<file path="config.mk">
export PLATFORM = asap7
export DESIGN_NAME = multicycle_ctrl_flat
export DESIGN_NICKNAME = d
export VERILOG_FILES = /design/src/rtl/multicycle_ctrl_if.sv /design/src/rtl/multicycle_ctrl.sv /design/src/flat_wrapper.sv
export SDC_FILE = /design/constraint.sdc
export NUM_CORES = 1
export LEC_CHECK = 0
export BUFFER_PORTS_ARGS = -buffer_cell BUFx2_ASAP7_75t_R
export CAP_MARGIN = 25
export CORE_AREA = 1 1 6.7 6.9
export CORNER = TC
export DETAILED_ROUTE_END_ITERATION = 6
export DIE_AREA = 0 0 7.7 7.9
export PLACE_DENSITY_LB_ADDON = 0.3
export SKIP_CTS_REPAIR_TIMING = 1
export SYNTH_ARGS = -nofsm -noshare
export SYNTH_HDL_FRONTEND = slang
export SYNTH_SLANG_ARGS = --single-unit
</file>
<file path="constraint.sdc">
# times in ps, capacitances in fF
create_clock -name clk -period 300 [get_ports clk]
set_clock_uncertainty 5 [all_clocks]
set_input_delay 30 -clock clk [delete_from_list [all_inputs] [get_ports clk]]
set_output_delay 30 -clock clk [all_outputs]
set_load 1 [all_outputs]
</file>
<file path="src/rtl/multicycle_ctrl_if.sv">
// Handshake/control bundle between the multicycle controller (master) and the datapath (slave).
interface multicycle_ctrl_if;
    logic [31:0] instruction;
    logic        zero_flag;
    logic        mem_ready;
    logic        irWrite;
    logic        pcWrite;
    logic [1:0]  nPC_sel;
    logic        regDst;
    logic        aluSrc;
    logic [1:0]  aluCtr;
    logic        extOp;
    logic        memRead;
    logic        memWrite;
    logic        memToReg;
    logic        regWrite;
    logic        isJal;
    logic        illegal;
    logic [2:0]  state;

    modport master (
        input  instruction, zero_flag, mem_ready,
        output irWrite, pcWrite, nPC_sel, regDst, aluSrc, aluCtr, extOp,
               memRead, memWrite, memToReg, regWrite, isJal, illegal, state
    );

    modport slave (
        output instruction, zero_flag, mem_ready,
        input  irWrite, pcWrite, nPC_sel, regDst, aluSrc, aluCtr, extOp,
               memRead, memWrite, memToReg, regWrite, isJal, illegal, state
    );
endinterface

</file>
<file path="src/rtl/multicycle_ctrl.sv">
// Multicycle MIPS-subset control FSM (FETCH/DECODE/EXEC/MEM/WB).
// Define MCTRL_MEM_WAIT_EN to make MEM wait on mem_ready; otherwise MEM is a single cycle.
module multicycle_ctrl (
    input  logic                  clk,
    input  logic                  rst,
    multicycle_ctrl_if.master     ctrl
);

    typedef enum logic [2:0] {
        S_FETCH  = 3'd0,
        S_DECODE = 3'd1,
        S_EXEC   = 3'd2,
        S_MEM    = 3'd3,
        S_WB     = 3'd4
    } state_e;

    typedef enum logic [2:0] {
        I_ILL  = 3'd0,
        I_ADDU = 3'd1,
        I_SUBU = 3'd2,
        I_ORI  = 3'd3,
        I_LW   = 3'd4,
        I_SW   = 3'd5,
        I_BEQ  = 3'd6,
        I_JAL  = 3'd7
    } instr_e;

    function automatic instr_e classify(input logic [5:0] op, input logic [5:0] funct);
        instr_e kind;
        case (op)
            6'b000000: begin
                case (funct)
                    6'b100001: kind = I_ADDU;
                    6'b100011: kind = I_SUBU;
                    default:   kind = I_ILL;
                endcase
            end
            6'b001101: kind = I_ORI;
            6'b100011: kind = I_LW;
            6'b101011: kind = I_SW;
            6'b000100: kind = I_BEQ;
            6'b000011: kind = I_JAL;
            default:   kind = I_ILL;
        endcase
        return kind;
    endfunction

    state_e      state_q, state_d;
    logic [5:0]  op_q, op_d;
    logic [5:0]  funct_q, funct_d;
    instr_e      instr_s;
    logic        mem_done_s;

    logic        ir_write_s, pc_write_s, reg_dst_s, alu_src_s, ext_op_s;
    logic        mem_read_s, mem_write_s, mem_to_reg_s, reg_write_s, is_jal_s, illegal_s;
    logic [1:0]  npc_sel_s, alu_ctr_s;

    // Branch resolution lives in the fetch unit; these inputs are intentionally not consumed here.
    logic        unused_s;
    assign unused_s = ^{ctrl.zero_flag, ctrl.mem_ready, ctrl.instruction[25:6]};

    assign instr_s = classify(op_q, funct_q);

`ifdef MCTRL_MEM_WAIT_EN
    assign mem_done_s = ctrl.mem_ready;
`else
    assign mem_done_s = 1'b1;
`endif

    // State and latched opcode/funct registers.
    always_ff @(posedge clk or posedge rst) begin
        if (rst) begin
            state_q <= S_FETCH;
            op_q    <= 6'd0;
            funct_q <= 6'd0;
        end else begin
            state_q <= state_d;
            op_q    <= op_d;
            funct_q <= funct_d;
        end
    end

    // Next-state and output decode from state plus latched opcode/funct only.
    always_comb begin
        state_d      = S_FETCH;
        op_d         = op_q;
        funct_d      = funct_q;
        ir_write_s   = 1'b0;
        pc_write_s   = 1'b0;
        npc_sel_s    = 2'b00;
        reg_dst_s    = 1'b0;
        alu_src_s    = 1'b0;
        alu_ctr_s    = 2'b00;
        ext_op_s     = 1'b0;
        mem_read_s   = 1'b0;
        mem_write_s  = 1'b0;
        mem_to_reg_s = 1'b0;
        reg_write_s  = 1'b0;
        is_jal_s     = 1'b0;
        illegal_s    = 1'b0;
        case (state_q)
            S_FETCH: begin
                ir_write_s = 1'b1;
                op_d       = ctrl.instruction[31:26];
                funct_d    = ctrl.instruction[5:0];
                state_d    = S_DECODE;
            end
            S_DECODE: begin
                case (instr_s)
                    I_JAL: begin
                        pc_write_s  = 1'b1;
                        npc_sel_s   = 2'b10;
                        reg_write_s = 1'b1;
                        is_jal_s    = 1'b1;
                        state_d     = S_FETCH;
                    end
                    I_ILL: begin
                        illegal_s  = 1'b1;
                        pc_write_s = 1'b1;
                        state_d    = S_FETCH;
                    end
                    default: state_d = S_EXEC;
                endcase
            end
            S_EXEC: begin
                case (instr_s)
                    I_ADDU: state_d = S_WB;
                    I_SUBU: begin
                        alu_ctr_s = 2'b01;
                        state_d   = S_WB;
                    end
                    I_ORI: begin
                        alu_ctr_s = 2'b10;
                        alu_src_s = 1'b1;
                        state_d   = S_WB;
                    end
                    I_LW, I_SW: begin
                        alu_src_s = 1'b1;
                        ext_op_s  = 1'b1;
                        state_d   = S_MEM;
                    end
                    I_BEQ: begin
                        alu_ctr_s  = 2'b01;
                        pc_write_s = 1'b1;
                        npc_sel_s  = 2'b01;
                        state_d    = S_FETCH;
                    end
                    default: state_d = S_FETCH;
                endcase
            end
            S_MEM: begin
                alu_src_s   = 1'b1;
                ext_op_s    = 1'b1;
                mem_read_s  = (instr_s == I_LW);
                mem_write_s = (instr_s == I_SW);
                if (!mem_done_s) begin
                    state_d = S_MEM;
                end else if (instr_s == I_LW) begin
                    state_d = S_WB;
                end else begin
                    pc_write_s = 1'b1;
                    state_d    = S_FETCH;
                end
            end
            S_WB: begin
                reg_write_s  = 1'b1;
                pc_write_s   = 1'b1;
                reg_dst_s    = (instr_s == I_ADDU) || (instr_s == I_SUBU);
                mem_to_reg_s = (instr_s == I_LW);
                state_d      = S_FETCH;
            end
            default: state_d = S_FETCH;
        endcase
    end

    assign ctrl.irWrite  = ir_write_s;
    assign ctrl.pcWrite  = pc_write_s;
    assign ctrl.nPC_sel  = npc_sel_s;
    assign ctrl.regDst   = reg_dst_s;
    assign ctrl.aluSrc   = alu_src_s;
    assign ctrl.aluCtr   = alu_ctr_s;
    assign ctrl.extOp    = ext_op_s;
    assign ctrl.memRead  = mem_read_s;
    assign ctrl.memWrite = mem_write_s;
    assign ctrl.memToReg = mem_to_reg_s;
    assign ctrl.regWrite = reg_write_s;
    assign ctrl.isJal    = is_jal_s;
    assign ctrl.illegal  = illegal_s;
    assign ctrl.state    = state_q;

endmodule

</file>
<file path="src/flat_wrapper.sv">
// flat-port wrapper written by rule: the top's interface ports become plain ports
module multicycle_ctrl_flat 
  (clk, rst, ctrl_instruction, ctrl_zero_flag, ctrl_mem_ready, ctrl_irWrite, ctrl_pcWrite, ctrl_nPC_sel, ctrl_regDst, ctrl_aluSrc, ctrl_aluCtr, ctrl_extOp, ctrl_memRead, ctrl_memWrite, ctrl_memToReg, ctrl_regWrite, ctrl_isJal, ctrl_illegal, ctrl_state);
  multicycle_ctrl_if ctrl_i ();
  input  logic clk;
  input  logic rst;
  input wire logic [$bits(ctrl_i.instruction)-1:0] ctrl_instruction;
  input wire logic [$bits(ctrl_i.zero_flag)-1:0] ctrl_zero_flag;
  input wire logic [$bits(ctrl_i.mem_ready)-1:0] ctrl_mem_ready;
  output wire logic [$bits(ctrl_i.irWrite)-1:0] ctrl_irWrite;
  output wire logic [$bits(ctrl_i.pcWrite)-1:0] ctrl_pcWrite;
  output wire logic [$bits(ctrl_i.nPC_sel)-1:0] ctrl_nPC_sel;
  output wire logic [$bits(ctrl_i.regDst)-1:0] ctrl_regDst;
  output wire logic [$bits(ctrl_i.aluSrc)-1:0] ctrl_aluSrc;
  output wire logic [$bits(ctrl_i.aluCtr)-1:0] ctrl_aluCtr;
  output wire logic [$bits(ctrl_i.extOp)-1:0] ctrl_extOp;
  output wire logic [$bits(ctrl_i.memRead)-1:0] ctrl_memRead;
  output wire logic [$bits(ctrl_i.memWrite)-1:0] ctrl_memWrite;
  output wire logic [$bits(ctrl_i.memToReg)-1:0] ctrl_memToReg;
  output wire logic [$bits(ctrl_i.regWrite)-1:0] ctrl_regWrite;
  output wire logic [$bits(ctrl_i.isJal)-1:0] ctrl_isJal;
  output wire logic [$bits(ctrl_i.illegal)-1:0] ctrl_illegal;
  output wire logic [$bits(ctrl_i.state)-1:0] ctrl_state;
  assign ctrl_i.instruction = ctrl_instruction;
  assign ctrl_i.zero_flag = ctrl_zero_flag;
  assign ctrl_i.mem_ready = ctrl_mem_ready;
  assign ctrl_irWrite = ctrl_i.irWrite;
  assign ctrl_pcWrite = ctrl_i.pcWrite;
  assign ctrl_nPC_sel = ctrl_i.nPC_sel;
  assign ctrl_regDst = ctrl_i.regDst;
  assign ctrl_aluSrc = ctrl_i.aluSrc;
  assign ctrl_aluCtr = ctrl_i.aluCtr;
  assign ctrl_extOp = ctrl_i.extOp;
  assign ctrl_memRead = ctrl_i.memRead;
  assign ctrl_memWrite = ctrl_i.memWrite;
  assign ctrl_memToReg = ctrl_i.memToReg;
  assign ctrl_regWrite = ctrl_i.regWrite;
  assign ctrl_isJal = ctrl_i.isJal;
  assign ctrl_illegal = ctrl_i.illegal;
  assign ctrl_state = ctrl_i.state;
  multicycle_ctrl u_core (.clk(clk), .rst(rst), .ctrl(ctrl_i));
endmodule
</file>
=== Word level (Yosys, flattened, before mapping) ===
Cells that the tools add are included.

* Flip-flop bits (word level): 15
* Output and inout bits: 18

* Equality and inequality tests: 18
* Reduce and logical (&&, ||, !) cells: 9
* Multiplexer cells: 29

{| class="wikitable"
|+ Operators with widths
! kind !! number
|-
| == test 6 bit, second input constant || 4
|-
| case mux 3 bit (6 select lines) || 1
|-
| == test 3 bit, second input constant || 5
|-
| 2-to-1 mux 1 bit || 15
|-
| == test 3 x 2 -> 1 bit, second input constant || 4
|-
| case mux 2 bit (2 select lines) || 3
|-
| case mux 3 bit (4 select lines) || 1
|-
| == test 3 x 1 -> 1 bit, second input constant || 2
|-
| == test 6 x 2 -> 1 bit, second input constant || 1
|-
| == test 6 x 3 -> 1 bit, second input constant || 1
|-
| == test 6 x 4 -> 1 bit, second input constant || 1
|-
| zero test 3 bit || 2
|-
| zero test 6 bit || 1
|-
| 2-to-1 mux 2 bit || 3
|-
| case mux 1 bit (2 select lines) || 3
|-
| case mux 3 bit (2 select lines) || 1
|-
| OR reduction 2 bit || 3
|-
| OR reduction 3 bit || 2
|-
| case mux 1 bit (4 select lines) || 1
|-
| 2-to-1 mux 3 bit || 1
|-
| logical OR 1 bit || 1
|}

=== Logic depth before layout (Yosys ltp) ===
Gate-level depths: netlist of run 1.

* Depth in word-level cells: 7
* Gate-level depth with buffers: 7

=== Least setup slack after synthesis of run 1 ===
Ideal clock, no wire load.

* Kind: register to output
* Start point: reg u_core.op_q[3]
* End point: out ctrl_pcWrite
* Buffers on the path: 2
* Data required time: 265.0 ps
* Setup slack: 14.3 ps
* Arrival: 250.7 ps
* Cell stages (with the launch flop): 8
* Cells stage by stage: DFFASRHQNx1 -> BUFx3 -> NOR2x1 -> OA211x2 -> OA21x2 -> OA211x2 -> BUFx6f -> OR4x1

* Longest elaborated chain between the ends: 6

{| class="wikitable"
|+ Ends and longest elaborated chain
! element !! line !! text
|-
| from (decl) || multicycle_ctrl.sv:49 || <nowiki>logic [5:0] op_q, op_d;</nowiki>
|-
| from (signal assigned) || multicycle_ctrl.sv:78 || <nowiki>op_q <= op_d;</nowiki>
|-
| == test 6 x 2 -> 1 bit (tied with other cells) || multicycle_ctrl.sv:30 || <nowiki>case (op)</nowiki>
|-
| case mux 3 bit (6 select lines) * || multicycle_ctrl.sv:30 ||
|-
| == test 3 bit / zero test 3 bit (equally long branches) || multicycle_ctrl.sv:109 || <nowiki>case (instr_s)</nowiki>
|-
| OR reduction 2 bit (no source line) || n/a ||
|-
| 2-to-1 mux 1 bit || multicycle_ctrl.sv:109 ||
|-
| case mux 1 bit (4 select lines) * || multicycle_ctrl.sv:101 || <nowiki>case (state_q)</nowiki>
|-
| to (decl) || flat_wrapper.sv:11 || <nowiki>output wire logic [$bits(ctrl_i.pcWrite)-1:0] ctrl_pcWrite;</nowiki>
|}

Mark *: on every way between the ends. The rest lies on a longest branch, timed or not.

=== Worst setup path after layout of run 1 ===
Same ends and word-level chain as after synthesis.

==> impl_metrics.csv, run 1 <==
group,metric,value,unit
status,status,"finished, violations left",
status,failed_checks,"negative setup slack",
detailed_routing,post-route-drc-count,0,
detailed_routing,detailedRoute.firstPassIterationCount,2,
yosys,synth-warning-count,1,
setup_path,crit_path_max_fanout,6,
clocking,cts_buffer_depth,2,
floorplan,ios,54,
layout,n_antenna_cell,0,
min_path,worst_hold_path_type,"primary input to async pin",
detailed_routing,antenna_left,0,
global_route,gr-total-overflow,0,
detailed_routing,vias,1245,
yosys,synth_cells,111,
timing,timing_max_transition_violations_final,0,
timing,worst_pin_slew,124.1,ps
global_route,pin_count_of_the_biggest_net_entering_global_routing,21,
detailed_routing,routed_wl,306,µm
power_and_ir_drop,static-leakage-power,16.83,nW
yosys,synth-main-ff-cell,"DFFASRHQNx1",
timing,setup_total_negative_slack,-174.1,ps
setup_path,worst-setup-path-type,"flop to output pin",
yosys,synth_seq_cells,15,
setup_path,setup.reg_to_reg.worst_slack,38,ps
power_and_ir_drop,total_power_divided_by_cell_area,19730,nW/µm²
timing,hold_viol_final,0,
layout,n_fill_cell,173,
yosys,synthDistinctLibCells,22,
timing,min_period_over_period,113.3,%
timing,timing.slew.headroom,61.21,%
place,dpl.hpwl,235.5,µm
setup_path,critPathArrivalTime,305,ps
global_route,first_global_vias,1102,
floorplan,initial_utilization,45.17,%
flow_run,max_cap_violations,0,
clocking,cts_tree,"built",
clocking,cts_inserted_buffers,3,
yosys,syn_avg_cell_area,0.1308,µm²
timing,fin_crit,340.0,ps
timing,fin_ws,-40.00,ps
place,buffer_ports.inserted,31,
layout,ratio_of_cells_with_drive_above_1_in_the_final_layout,51.98,%
floorplan,fp.dieArea,60.83,µm²
timing,setup_viol_count_final,9,
floorplan,die_x,7.700,µm
timing,clock.fmax,2941,MHz
clocking,cts.sink_count,15,
global_route,gr-usage-all-layers,6.160,%
power_and_ir_drop,ir_worst_vdd,0.009927,V
yosys,ys_seq_area_share,39.16,%
detailed_routing,viasPerCell,5.685,
yosys,async_set_or_reset_flop_fraction_in_the_synthesized_netlist,100.0,%
setup_path,timing.critical_path.required,265,ps
detailed_routing,detail_route.wl_per_cell,1.397,µm
timing,grt_setup_unrepaired,"true",
setup_path,r2r.worst_path.cells,7,
detailed_routing,drt_iter0_markers,3,
clocking,clk-insertion-delay-late,42,ps
setup_path,critPathCaptureType,"output pin",
yosys,synth_area,14.52,µm²
layout,layout-area-overhead-vs-synth,41.66,%
floorplan,die_h,7.900,µm
clocking,clkTransAtPathRegs,26,ps
floorplan,core_area,32.15,µm²
setup_path,timing.critical_path.from_type,"flop",
global_route,grt_first_pass_wirelength,478,µm
clocking,cts_root_buf,"BUFx2",
timing,fin_hold_ws,6.654,ps
clocking,cts.htree.levels,1,
floorplan,row_count,21,
place,routabilityCongestion,0.4771,
layout,fin_nets,214,
cell usage in the layout (no fill, tap or decap):
cell / instances
AND4x2: 1
INVx1: 8
AND4x1: 8
BUFx2: 39
DFFASRHQNx1: 15
OR4x1: 2
AO32x1: 1
BUFx4f: 1
AO21x1: 7
OA211x2: 5
AND3x4: 1
AOI21x1: 1
OR3x1: 1
NAND2x1: 11
NOR2x1: 4
OA21x2: 13
BUFx3: 16
AND2x2: 3
AND3x1: 11
XNOR2x2: 2
OAI21x1: 1
BUFx6f: 3
INVx2: 2
OR2x2: 5
TIEHIx1: 15
NOR2x2: 1
sequential cells by signal, indices dropped and copies added (netlist names):
signal             cells
u_core.ctrl.state      3
u_core.funct_q         6
u_core.op_q            6
cells in the mapped netlist (2+ instances only):
| library cell | n | area, µm² |
|---|---|---|
| BUFx6f | 3 | 0.4374 |
| BUFx2 | 3 | 0.2187 |
| OA21x2 | 13 | 1.327 |
| INVx1 | 10 | 0.4374 |
| OR2x2 | 5 | 0.4374 |
| AND4x1 | 9 | 0.9185 |
| XNOR2x2 | 2 | 0.3208 |
| AO21x1 | 7 | 0.6124 |
| DFFASRHQNx1 | 15 | 5.686 |
| OA211x2 | 5 | 0.5832 |
| AND3x1 | 12 | 1.050 |
| OR4x1 | 2 | 0.2041 |
| NOR2x1 | 4 | 0.3499 |
| AND2x2 | 3 | 0.2624 |
| NAND2x1 | 11 | 0.9623 |
where the power goes:
part	total, mW	internal [mW]	switching [mW]
Combinational	0.252	0.136	0.116
Sequential	0.123	0.0988	0.0243
Clock	0.0309	0.0136	0.0173
Total	0.406	0.248	0.158
metrics by stage:
stage	setup WS [ps]	instances	power, mW	area [µm²]	utilization [%]
after floorplan	14.34	125	0.3011	15.13	-
after global placement	-0.8095	201	0.3431	18.81	58.50
after detailed placement	-1.656	201	0.3467	18.81	58.50
after CTS	-53.39	205	0.3775	19.10	59.41
after global routing	-50.59	219	0.4228	20.57	63.99
final	-40.00	219	0.4059	20.57	63.99
critical path: stages (launching register included):
cell and delay [ps]:
DFFASRHQNx1 59, BUFx3 28, BUFx6f 20, XNOR2x2 28, AND4x1 32, OAI21x1 15
AND3x1 25, OR4x1 34, BUFx3 20
area by class of cell:
type	count	area [µm²]	area share (%)
repair buffers	55	4.505	21.90
flip-flops and latches	15	5.686	27.64
tie cells	15	0.6561	3.189
clock buffers	4	0.2916	1.417
inverters	10	0.4666	2.268
well taps	42	1.225	5.953
multi-input cells	78	7.742	37.63
kinds of logic (layout without fill, tap and decap cells):
logic type	Yosys count	after routing	share of synthesized area, %
other	1	15	0.3012
buffers and inverters	17	69	8.133
XOR/XNOR	2	2	2.209
AO/OA/AOI/OAI	28	28	19.78
AND/OR/NAND/NOR	48	48	30.42
flip-flops	15	15	39.16
layer usage:
layer  vias up  wire length (µm)  global-route usage [%]
M1         501                 -                       -
M2         654               112                   12.42
M3          75               154                   12.57
M4          15                24                   2.051
M5           0                15                   3.105
M6           0                 0                       0
M7           -                 0                       0
final timing paths:
check                                      from              endpoint
setup / recovery                 u_core.op_q[3]          ctrl_pcWrite
hold / removal                              rst        u_core.op_q[1]
setup reg to reg                 u_core.op_q[0]  u_core.ctrl.state[2]
hold reg to reg               u_core.funct_q[3]     u_core.funct_q[3]
max in group asynchronous                   rst  u_core.ctrl.state[2]
min in group clk           ctrl_instruction[30]        u_core.op_q[4]
Power figures use the tool's default switching activity.
==> inputs of run 2 (changes only) <==
TNS_END_PERCENT = 10   (was unset)
==> impl_metrics.csv, run 2 (same netlist as run 1, synthesis figures left out) <==
group,metric,value,unit
status,status,"finished, violations left",
status,failed_checks,"negative setup slack",
timing,fin_ws,-40.02,ps
global_route,top_usage_layer,"M3",
timing,setup_viol_count_final,9,
global_route,global_route.usage.m2,12.42,%
detailed_routing,routed_wl,307,µm
setup_path,timing.critical_path.required,265,ps
global_route,use_m3,12.57,%
global_route,m4_usage,2.051,%
setup_path,slowest_stage,"DFFASRHQNx1",
power_and_ir_drop,static-leakage-power,16.58,nW
floorplan,core_area,32.15,µm²
global_route,gr-total-overflow,0,
clocking,cts_inserted_buffers,3,
place,place.detailed.instances,201,
layout,instances_no_fill,218,
floorplan,die_x,7.700,µm
timing,fin_hold_ws,6.793,ps
timing,fin_crit,340.0,ps
power_and_ir_drop,power.total,0.4051,mW
global_route,grt_first_pass_wirelength,478,µm
layout,ratio_of_cells_with_drive_above_1_in_the_final_layout,51.70,%
floorplan,fp.dieArea,60.83,µm²
layout,final_area,20.47,µm²
clocking,cts.htree.levels,1,
setup_path,crit_chain,"BUFx3 > BUFx6f > XNOR2x2 > AND4x1 > OAI21x1 > AND3x1 > OR4x1 > BUFx3",
clocking,clkTransAtPathRegs,26,ps
place,dpl.hpwl,235.5,µm
min_path,worst_hold_path_type,"primary input to async pin",
global_route,first_global_vias,1102,
layout,fin_nets,213,
power_and_ir_drop,total_power_divided_by_cell_area,19790,nW/µm²
place,pre_cts_ws,-1.656,ps
setup_path,crit_path_max_fanout,6,
detailed_routing,m4_length,23,µm
place,routabilityCongestion,0.4771,
detailed_routing,post-route-drc-count,0,
detailed_routing,viasPerCell,5.743,
detailed_routing,drt_iter0_markers,3,
setup_path,r2r.worst_path.cells,7,
place,dpl-instance-area,18.81,µm²
timing,timing.slew.headroom,61.02,%
timing,grt_setup_unrepaired,"true",
timing,timing_max_transition_violations_final,0,
setup_path,cpPeakStageDelay,59,ps
setup_path,critPathArrivalTime,305,ps
timing,clock.fmax,2941,MHz
global_route,gr-usage-all-layers,6.160,%
floorplan,die_h,7.900,µm
detailed_routing,detailedRoute.firstPassIterationCount,2,
clocking,clk-insertion-delay-late,42,ps
detailed_routing,m3_wirelength,155,µm
floorplan,ios,54,
floorplan,row_count,21,
floorplan,initial_utilization,45.17,%
clocking,cts.sink_count,15,
detailed_routing,wirelength_m2,113,µm
timing,hold_viol_final,0,
global_route,pin_count_of_the_biggest_net_entering_global_routing,21,
detailed_routing,detail_route.wl_per_cell,1.408,µm
detailed_routing,antenna_left,0,
layout,n_antenna_cell,0,
clocking,cts_tree,"built",
layout,layout_common_cells,"40 x BUFx2, 15 x DFFASRHQNx1, 15 x TIEHIx1",
layout,mostFrequentLayoutCell,"BUFx2",
setup_path,critPathCaptureType,"output pin",
setup_path,worst-setup-path-type,"flop to output pin",
clocking,cts_buffer_depth,2,
setup_path,worst_path_most_repeated_cell,"BUFx3",
timing,min_period_over_period,113.3,%
detailed_routing,vias,1252,
power_and_ir_drop,ir_worst_vdd,0.009901,V
flow_run,max_cap_violations,0,
timing,worst_pin_slew,124.7,ps
layout,layout-area-overhead-vs-synth,40.96,%
setup_path,timing.critical_path.from_type,"flop",
place,buffer_ports.inserted,31,
clocking,cts_root_buf,"BUFx2",
[run 2: cell count changes in the layout (fill, tap and decap cells not counted), sizes merged]
cell / change
BUF: -1
[run 2: stage by stage]
stage / TNS, ps / utilization [%]
CTS: -248.4 / 59.41
global route: -272.4 / 63.67
floorplan: 0 / -
finish: -179.7 / 63.67
detailed placement: -1.656 / 58.50
global placement: -0.8095 / 58.50
[run 2: area by class of cell]
type	count	area (µm²)
fill	175	11.68
sequential	15	5.686
inverter	10	0.4666
timing repair buffer	54	4.403
tap	42	1.225
clock buffer	4	0.2916
multi-input combinational	78	7.742
tie	15	0.6561
[run 2: path summary, 6_finish.rpt]
path                                 startpoint              endpoint  slack (ps)
hold / removal                              rst        u_core.op_q[1]           7
hold reg to reg               u_core.funct_q[3]     u_core.funct_q[3]          65
min in group clk           ctrl_instruction[30]        u_core.op_q[4]          17
setup / recovery                 u_core.op_q[3]          ctrl_pcWrite         -40
max in group asynchronous                   rst  u_core.ctrl.state[2]         256
setup reg to reg                 u_core.op_q[0]  u_core.ctrl.state[2]          37
[run 2: critical path, delay by kind of cell (launching register included)]
family | cells | cell delay (ps)
AOI/OAI and AO/OA | 1 | 15
xor gates and xnor gates | 1 | 28
buffers and inverters | 3 | 68
DFF | 1 | 59
and+or+nand+nor | 3 | 91
[run 2: per-layer routing]
layer,part of all wire (%),vias up
M6,0,0
M2,37,665
M3,50,73
M4,7.5,15
M7,0,-
M5,4.9,0
M1,-,499
[run 2: where the power goes]
| part | switching, mW | internal [mW] | total, mW |
|---|---|---|---|
| clock network | 0.0174 | 0.0136 | 0.0309 |
| registers | 0.0244 | 0.0988 | 0.123 |
| logic | 0.116 | 0.135 | 0.251 |
| total | 0.158 | 0.247 | 0.405 |
